`config.mk`:
```
export PLATFORM = ihp-sg13g2
export DESIGN_NAME = raster_line_sched
export DESIGN_NICKNAME = d
export VERILOG_FILES = /design/src/rtl/raster_pkg.sv /design/src/rtl/raster_chan_adder.sv /design/src/rtl/raster_line_sched.sv
export SDC_FILE = /design/constraint.sdc
export NUM_CORES = 2
export LEC_CHECK = 0
export ABC_AREA = 1
export BUFFER_PORTS_ARGS = -buffer_cell sg13g2_buf_2
export CAP_MARGIN = 40
export CORE_UTILIZATION = 43
export DETAILED_ROUTE_END_ITERATION = 10
export GPL_ROUTABILITY_DRIVEN = 1
export PLACE_DENSITY = 0.68
export SYNTH_ARGS = -nofsm -noshare
export SYNTH_HDL_FRONTEND = slang
export SYNTH_HIERARCHICAL = 1
export SYNTH_SLANG_ARGS = --single-unit
```
`constraint.sdc`:
```
create_clock -name clk -period 2.87 [get_ports clk]
set_clock_uncertainty 0.05 [all_clocks]
set_input_delay 0.7175 -clock clk [delete_from_list [all_inputs] [get_ports clk]]
set_output_delay 0.7175 -clock clk [all_outputs]
set_load 0.02 [all_outputs]
```
`src/rtl/raster_pkg.sv`:
```
// Shared constants, channel map and packed-bus helpers for the raster per-line sequencer.
package raster_pkg;

    localparam int XACT  = 640;
    localparam int LINES = 480;
    localparam int EW    = 20;
    localparam int BW    = 22;
    localparam int NCH_E = 6;
    localparam int NCH_B = 4;
    localparam int NCH   = NCH_E + NCH_B;

    localparam logic [3:0] CH_E0   = 4'd0;
    localparam logic [3:0] CH_B0   = 4'd6;
    localparam logic [3:0] CH_LAST = 4'd9;

    typedef enum logic {
        S_IDLE,
        S_STEP
    } sched_state_t;

    function automatic logic [EW-1:0] e_slice(input logic [NCH_E*EW-1:0] bus, input int idx);
        return bus[idx*EW +: EW];
    endfunction

    function automatic logic [BW-1:0] b_slice(input logic [NCH_B*BW-1:0] bus, input int idx);
        return bus[idx*BW +: BW];
    endfunction

endpackage

```
`src/rtl/raster_chan_adder.sv`:
```
// Shared per-line adder: selects one channel's current value and step, adds at that channel's width.
module raster_chan_adder
    import raster_pkg::*;
(
    input  logic [3:0]          ch,
    input  logic [NCH_E*EW-1:0] e_cur,
    input  logic [NCH_E*EW-1:0] e_step,
    input  logic [NCH_B*BW-1:0] b_cur,
    input  logic [NCH_B*BW-1:0] b_step,
    output logic [BW-1:0]       sum
);

    logic [EW-1:0] ev;
    logic [EW-1:0] es;
    logic [BW-1:0] a;
    logic [BW-1:0] s;

    always_comb begin
        ev = '0;
        es = '0;
        a  = '0;
        s  = '0;
        if (ch < CH_B0) begin
            // Edge values are sign-extended so the upper bits of sum stay meaningful.
            ev = e_slice(e_cur, int'(ch));
            es = e_slice(e_step, int'(ch));
            a  = {{(BW-EW){ev[EW-1]}}, ev};
            s  = {{(BW-EW){es[EW-1]}}, es};
        end else begin
            a = b_slice(b_cur, int'(ch - CH_B0));
            s = b_slice(b_step, int'(ch - CH_B0));
        end
        sum = a + s;
    end

endmodule

```
`src/rtl/raster_line_sched.sv`:
```
// Per-line init sequencer: shadow/active frame setup plus a serial ten-channel step in each hblank.
module raster_line_sched
    import raster_pkg::*;
(
    input  logic                clk,
    input  logic                reset_n,
    input  logic [9:0]          x,
    input  logic [9:0]          y,
    input  logic                setup_valid,
    output logic                setup_ready,
    input  logic [NCH_E*EW-1:0] e_base,
    input  logic [NCH_E*EW-1:0] e_step,
    input  logic [NCH_B*BW-1:0] b_base,
    input  logic [NCH_B*BW-1:0] b_step,
    output logic [NCH_E*EW-1:0] e_init,
    output logic [NCH_B*BW-1:0] bar_init,
    output logic                frame_swap,
    output logic                busy,
    output logic                overrun
);

    sched_state_t        state_reg, state_next;
    logic [3:0]          ch_reg, ch_next;
    logic                pending_reg;
    logic                frame_swap_reg;
    logic                overrun_reg, overrun_next;
    logic [NCH_E*EW-1:0] sh_e_base_reg, sh_e_step_reg, act_e_base_reg, act_e_step_reg;
    logic [NCH_B*BW-1:0] sh_b_base_reg, sh_b_step_reg, act_b_base_reg, act_b_step_reg;
    logic [NCH_E*EW-1:0] e_init_reg, e_init_next;
    logic [NCH_B*BW-1:0] bar_init_reg, bar_init_next;
    logic [NCH-1:0]      wr_en;
    logic [BW-1:0]       sum;
    logic                hblank_x, commit, trigger, capture;

    assign hblank_x = (x == 10'(XACT + 1));
    assign commit   = hblank_x && (y == 10'(LINES - 1));
    assign trigger  = hblank_x && ((y < 10'(LINES - 1)) || (y == 10'(LINES)));
    assign capture  = setup_valid && !pending_reg;

    raster_chan_adder u_adder (
        .ch     (ch_reg),
        .e_cur  (e_init_reg),
        .e_step (act_e_step_reg),
        .b_cur  (bar_init_reg),
        .b_step (act_b_step_reg),
        .sum    (sum)
    );

    generate
        for (genvar gi = 0; gi < NCH; gi++) begin : g_wr
            assign wr_en[gi] = (state_reg == S_STEP) && (ch_reg == 4'(gi));
        end
    endgenerate

    always_comb begin
        e_init_next   = e_init_reg;
        bar_init_next = bar_init_reg;
        for (int i = 0; i < NCH_E; i++) begin
            if (wr_en[i]) e_init_next[i*EW +: EW] = sum[EW-1:0];
        end
        for (int i = 0; i < NCH_B; i++) begin
            if (wr_en[NCH_E+i]) bar_init_next[i*BW +: BW] = sum;
        end
        // Commit reloads line 0 from whichever set is active after this cycle.
        if (commit) begin
            e_init_next   = pending_reg ? sh_e_base_reg : act_e_base_reg;
            bar_init_next = pending_reg ? sh_b_base_reg : act_b_base_reg;
        end
    end

    always_comb begin
        state_next   = state_reg;
        ch_next      = ch_reg;
        overrun_next = overrun_reg;
        if (commit) begin
            state_next = S_IDLE;
            ch_next    = CH_E0;
        end else begin
            case (state_reg)
                S_IDLE: begin
                    if (trigger) begin
                        state_next = S_STEP;
                        ch_next    = CH_E0;
                    end
                end
                S_STEP: begin
                    if (trigger) overrun_next = 1'b1;
                    if (ch_reg == CH_LAST) begin
                        state_next = S_IDLE;
                        ch_next    = CH_E0;
                    end else begin
                        ch_next = ch_reg + 4'd1;
                    end
                end
                default: begin
                    state_next = S_IDLE;
                    ch_next    = CH_E0;
                end
            endcase
        end
    end

    always_ff @(posedge clk or negedge reset_n) begin
        if (!reset_n) begin
            state_reg      <= S_IDLE;
            ch_reg         <= '0;
            pending_reg    <= 1'b0;
            frame_swap_reg <= 1'b0;
            overrun_reg    <= 1'b0;
            sh_e_base_reg  <= '0;
            sh_e_step_reg  <= '0;
            sh_b_base_reg  <= '0;
            sh_b_step_reg  <= '0;
            act_e_base_reg <= '0;
            act_e_step_reg <= '0;
            act_b_base_reg <= '0;
            act_b_step_reg <= '0;
            e_init_reg     <= '0;
            bar_init_reg   <= '0;
        end else begin
            state_reg      <= state_next;
            ch_reg         <= ch_next;
            overrun_reg    <= overrun_next;
            frame_swap_reg <= commit && pending_reg;
            e_init_reg     <= e_init_next;
            bar_init_reg   <= bar_init_next;
            if (capture) begin
                sh_e_base_reg <= e_base;
                sh_e_step_reg <= e_step;
                sh_b_base_reg <= b_base;
                sh_b_step_reg <= b_step;
            end
            if (commit && pending_reg) begin
                act_e_base_reg <= sh_e_base_reg;
                act_e_step_reg <= sh_e_step_reg;
                act_b_base_reg <= sh_b_base_reg;
                act_b_step_reg <= sh_b_step_reg;
            end
            // A capture only happens with pending clear, so the two never collide.
            if (capture) pending_reg <= 1'b1;
            else if (commit && pending_reg) pending_reg <= 1'b0;
        end
    end

    assign setup_ready = !pending_reg;
    assign e_init      = e_init_reg;
    assign bar_init    = bar_init_reg;
    assign frame_swap  = frame_swap_reg;
    assign busy        = (state_reg == S_STEP);
    assign overrun     = overrun_reg;

endmodule

```
== After elaboration in Yosys (flattened, before gate mapping) ==
Cells that the tools add are included.

* Output and inout bits: 212
* Bits in registers: 1048

* Equal/unequal tests: 13
* Reduce and logical (&&, ||, !) cells: 29
* Shift-type cells: 4
* Mux-type cells: 26
* Add/sub/neg operators: 3
* $mul: 2
* Order comparisons: 2
* Bitwise operators: 2

{| class="wikitable"
|+ Operator list
! kind !! count
|-
| $mux 120 || 2
|-
| $shiftx 120x32->20 || 2
|-
| $mux 88 || 2
|-
| $shiftx 88x32->22 || 2
|-
| $mux 22 || 6
|-
| $mux 20 || 6
|-
| $mul 32x5->31 const B || 1
|-
| $add 22x22->22 || 1
|-
| $reduce_bool 2->1 || 11
|-
| $eq 10x9->1 const B || 2
|-
| $eq 4x3->1 const B || 4
|-
| $logic_and 1x1->1 || 14
|-
| $mux 4 || 3
|-
| $eq 10x10->1 const B || 1
|-
| $lt 10x9->1 const B || 1
|-
| $eq 4x2->1 const B || 2
|-
| $eq 4x4->1 const B || 2
|-
| $pmux 4 s2 || 1
|-
| $mul 4x3->7 const B || 1
|-
| $mux 1 || 5
|-
| $sub 4x3->5 const B || 1
|-
| $add 4x1->4 const B || 1
|-
| $eq 4x1->1 const B || 1
|-
| $logic_not 4->1 || 1
|-
| other kinds (7) || 8
|}

== Logic depth before layout (Yosys ltp) ==
* Depth in word-level cells: 7
* Depth in mapped cells: 47
* Depth with buffers taken out: 42

== Hierarchy ==
The synthesis kept the hierarchy.

{| class="wikitable"
|+ By module, submodules not included
! module !! area an instance (µm²) !! seq. area each (µm²) !! times used !! cells each
|-
| raster_line_sched || 83598.5 || 51340.3 || 1 || 4533
|-
| raster_chan_adder || 19889.3 || 0.0 || 1 || 2082
|}

== Worst setup path after synthesis ==
No wires, ideal clock.

* Path type: register to register
* From: register ch_reg[0]
* To: register bar_init_reg[87] (netlist: bar_init[87])
* Path buffers: 6
* Clock period less this slack: 3.124 ns
* Slack: -0.254 ns
* Setup time: 0.117 ns
* Stages on the path, launching flop included: 48
* Arrival time: 2.957 ns
* Path through: dfrbpq_1 buf_16 nor2_2 buf_8 nor2_2 buf_8 nand2_2 xnor2_1 buf_8 nor2_2 buf_8 inv_8 nor2_2 buf_8 o21ai_1 nand2_1 nor2_1 nand2_2 [12 not listed] nand3_1 nand2_2 nand2_2 nand2_2 nand3_1 nand2_2 nand2_2 nand2_2 nand2_2 nand2_2 nand3_1 nand2_1 nand2_2 nand2_1 nand2_2 o21ai_1 nand2_1 nand2_1

* Longest elaborated chain between the ends: 7
* Elaborated cells between the ends (all ways): 16
* Those cells by class: add/sub: 2; mul: 2; order compare: 1; eq/ne: 1; shift: 4; mux: 4; reduce/logical: 2

{| class="wikitable"
|+ RTL lines
! what !! line !! text
|-
| start, declared || raster_line_sched.sv:23 || <nowiki>logic [3:0] ch_reg, ch_next;</nowiki>
|-
| start signal, assigned || raster_line_sched.sv:122 || <nowiki>ch_reg <= ch_next;</nowiki>
|-
| $sub 4x3->5 || raster_chan_adder.sv:30, raster_chan_adder.sv:31 ||
|-
| $mul 32x5->31 || raster_pkg.sv:26 || <nowiki>return bus[idx*BW +: BW];</nowiki>
|-
| $shiftx 88x32->22 || raster_pkg.sv:26 ||
|-
| $mux 22 || raster_chan_adder.sv:23 || <nowiki>if (ch < CH_B0) begin</nowiki>
|-
| $add 22x22->22 (*) || raster_chan_adder.sv:33 || <nowiki>sum = a + s;</nowiki>
|-
| net sum[21] || raster_line_sched.sv:32 || <nowiki>logic [BW-1:0] sum;</nowiki>
|-
| $mux 22 (*) || raster_line_sched.sv:62 || <nowiki>if (wr_en[NCH_E+i]) bar_init_next[i*BW +: BW] = sum;</nowiki>
|-
| $mux 88 (*) || raster_line_sched.sv:65 || <nowiki>if (commit) begin</nowiki>
|-
| end signal, assigned || raster_line_sched.sv:126 || <nowiki>bar_init_reg <= bar_init_next;</nowiki>
|-
| end, declared || raster_line_sched.sv:30 || <nowiki>logic [NCH_B*BW-1:0] bar_init_reg, bar_init_next;</nowiki>
|}

Mark *: on every way through the listed nets, which the timed path passes. The rest lies on a longest branch. The select of a mux whose other input is x is not followed.
A chain may end at the register's enable or synchronous reset.

== Worst setup path in the final report ==
* From: register ch_reg[2]
* To: register e_init_reg[78] (netlist: e_init[78])

* Longest elaborated chain between the ends: 7
* Elaborated cells between the ends (all ways): 16
* Those cells by class: add/sub: 2; mul: 2; order compare: 1; eq/ne: 1; shift: 4; mux: 4; reduce/logical: 2

{| class="wikitable"
|+ RTL lines
! what !! line !! text
|-
| $sub 4x3->5 || raster_chan_adder.sv:30, raster_chan_adder.sv:31 ||
|-
| $mul 32x5->31 || raster_pkg.sv:26 ||
|-
| $shiftx 88x32->22 || raster_pkg.sv:26 ||
|-
| $mux 22 || raster_chan_adder.sv:23 ||
|-
| $add 22x22->22 (*) || raster_chan_adder.sv:33 ||
|-
| net sum[18] || raster_line_sched.sv:32 ||
|-
| $mux 20 (*) || raster_line_sched.sv:59 || <nowiki>if (wr_en[i]) e_init_next[i*EW +: EW] = sum[EW-1:0];</nowiki>
|-
| $mux 120 (*) || raster_line_sched.sv:65 ||
|-
| end signal, assigned || raster_line_sched.sv:125 || <nowiki>e_init_reg <= e_init_next;</nowiki>
|-
| end, declared || raster_line_sched.sv:29 || <nowiki>logic [NCH_E*EW-1:0] e_init_reg, e_init_next;</nowiki>
|}

Marks and branches as above.

==> flow_metrics.tcl <==
set metrics [dict create \
    initial_utilization_pct 43.3 \
    final_antenna_net_count 0 \
    clk_pin_slew_ns 0.03 \
    leakagePower_nw 7870 \
    grt_pass1_wl_um 421000 \
    worst_setup_path_start_kind "flip-flop" \
    rsz0062_at_grt "true" \
    p_per_area_nw_per_um2 527 \
    relSlewSlack_pct 85.1 \
    violations "max-fanout violations, negative setup slack" \
    rows 129 \
    synth_area_leaders "dfrbpq_1 (50%), nand2_1 (12%), o21ai_1 (7.7%), mux2_1 (5.6%), a21oi_1 (4.8%)" \
    htreeDepth 5 \
    final_layout_size_suffix_gt1_share_pct 15.3 \
    worstHoldPathType "reg -> reg" \
    grt_pass1_vias 54500 \
    clkLatencyLatePin_ns 0.44 \
    setup_slack_ns -0.701 \
    fmax_mhz 280 \
    worstPathBufferInverterCount 9 \
    cp_common_cell "nand2_2" \
    ctsHoldBuffers 0 \
    p_comb_share_pct 49.6 \
    antenna_found_initial 0 \
    grt_max_degree 17 \
    endpoint_kind "flip-flop" \
    max_stage_delay_ns 0.22 \
    worstPathMaxFanout 8 \
    layout_common_cells "nand2_1 (1617), buf_1 (1512), dfrbpq_1 (1044)" \
    portBuffers 650 \
    pin_count 651 \
    seq_power_share_pct 29.6 \
    dieHeight_um 526 \
    yosysTopAreaCellShare_pct 49.6 \
    period_share_pct 124 \
    p_int_mw 42.7 \
    clock_path_buffers 4 \
    syn_inst 6615 \
    n_antenna_cell 0 \
    cp.arrival_ns 3.83 \
    status "finished with violations" \
    switchingPower_mw 24.2 \
    drv_slew 0 \
    peakVddDrop_v 0.0942 \
    drt-initial-drc-count 4261 \
    hold_violations 0 \
    wl_per_cell_um 33.6 \
    cap_violations 0 \
    dieWidth_um 526 \
    tritoncts "done" \
    routed_wl_um 296000 \
    drc 0 \
    layout_commonest_cell "nand2_1" \
    switching_share_pct 36.2 \
    worst_pin_slew_ns 0.372 \
    place_hpwl_um 241000 \
    drt-pass1-iter-count 5 \
    avgViaCountPerCell 6.24 \
    yosysTopAreaCell "dfrbpq_1" \
    die_area_um2 276000 \
    synth_fp_nets 7054 \
    area_delta_synth_final_pct 22.8 \
    cts.sinks 1048 \
    clockRootBuffer "buf_16" \
    rrSetupSlack_ns -0.70 \
    coreArea_um2 239000 \
    globalRoute.totalOverflow 0 \
    grt_use_total_pct 13.4 \
    synth_cell_type_count 35 \
    cp_slowest_cell "dfrbpq_2" \
    path_delay_family "simple AND/OR/NAND/NOR gates" \
    dp.cells 8525 \
    taps 0 \
    syn_area_per_cell_um2 15.6 \
    ys.warnings.count 4 \
    cts_buffers 180 \
    drv_fanout 1 \
    num_vias 54900 \
    fin_cells 8812 \
    fin_util_pct 53.2 \
    synth-seq-area-share_pct 49.6 \
    final_nets 9250 \
    path_class "reg -> reg" \
    setup_viol 148 \
    syn_area_um2 103000 \
    ys_ff_latch 1048 \
    p_total_mw 66.9 \
    place_congestion 0.575 \
    min_period_ns 3.57 \
    p_clk_share_pct 20.8 \
    required_ns 3.13 \
]
cells in the mapped netlist, drive strengths merged:
cell	n
o21ai	876
xnor2	13
nand3	247
a221oi	50
and3	3
nand2	1717
nand2b	62
nor4	4
or3	5
xor2	9
a22oi	101
a21o	25
nand4	29
nand3b	8
and2	16
a21oi	546
or2	4
buf	506
dfrbpq	1048
inv	529
nor2	297
mux2	318
nor2b	191
nor3	11
worst register-to-register path, delay by kind of cell (launching register included):
kind	cells	stage delay (ns)
AO/OA/AOI/OAI	5	0.57
XOR/XNOR	1	0.10
buffers and inverters	9	0.92
flip-flops	1	0.22
AND/OR/NAND/NOR	23	1.59
layer usage:
layer   track usage, %  up-vias  routed length (um)
Metal1               -    27000                   -
Metal4            1.52       74               22000
Metal3            22.4     2303              137000
Metal5          0.0849        -                 999
Metal2            30.1    25600              137000
power groups by stage:
stage / combinational (mW) / clock, mW / sequential, mW
after detailed placement: 28.6 / 0 / 19.9
final: 33.2 / 13.9 / 19.8
after floorplan: 13.7 / 0 / 19.9
after CTS: 30.3 / 13.9 / 19.8
after global routing: 35.5 / 14.5 / 19.8
after global placement: 28.5 / 0 / 19.9
cells by family after synthesis:
logic type	synth area share, %
and+or+nand+nor	19.6
xor gates and xnor gates	0.309
buffers and inverters	10.4
AOI/OAI and AO/OA	14.5
DFF	49.6
muxes	5.58
area by class of cell:
| type | count | area, um^2 |
|---|---|---|
| timing repair buffer | 2520 | 22800 |
| clock buffer | 183 | 8300 |
| sequential | 1048 | 51300 |
| fill | 13300 | 112000 |
| multi-input combinational | 4532 | 41600 |
| inverter | 529 | 2970 |
per-stage QoR:
step	hold slack [ns]	setup TNS, ns	setup WS [ns]	instance area (um^2)
final	0.233	-62.29	-0.701	127000
after global routing	0.210	-97.99	-0.969	127000
after CTS	0.222	-49.77	-0.559	126000
after detailed placement	0.229	-72.27	-0.730	117000
after global placement	0.225	-63.14	-0.708	117000
after floorplan	0.215	-7.12	-0.205	103000
worst paths after layout:
kind | start | to | cells after the start
max | ch_reg[2] | e_init[78] | 38
min | act_e_base_reg[0] | act_e_base_reg[0] | 2
max reg2reg | ch_reg[2] | e_init[78] | 38
min reg2reg | act_e_base_reg[0] | act_e_base_reg[0] | 2
max in group asynchronous | reset_n | e_init[20] | 4
min in group asynchronous | reset_n | act_e_base_reg[109] | 2
repair_timing:
action | CTS | global route
endpoints found under the hold margin | 0 | 0
resized for setup | 80 | 80
pin swaps | 35 | 34
setup buffers | 81 | 40
endpoints found under the setup margin | 173 | 188
No activity file was read; power rests on OpenSTA's default activity.
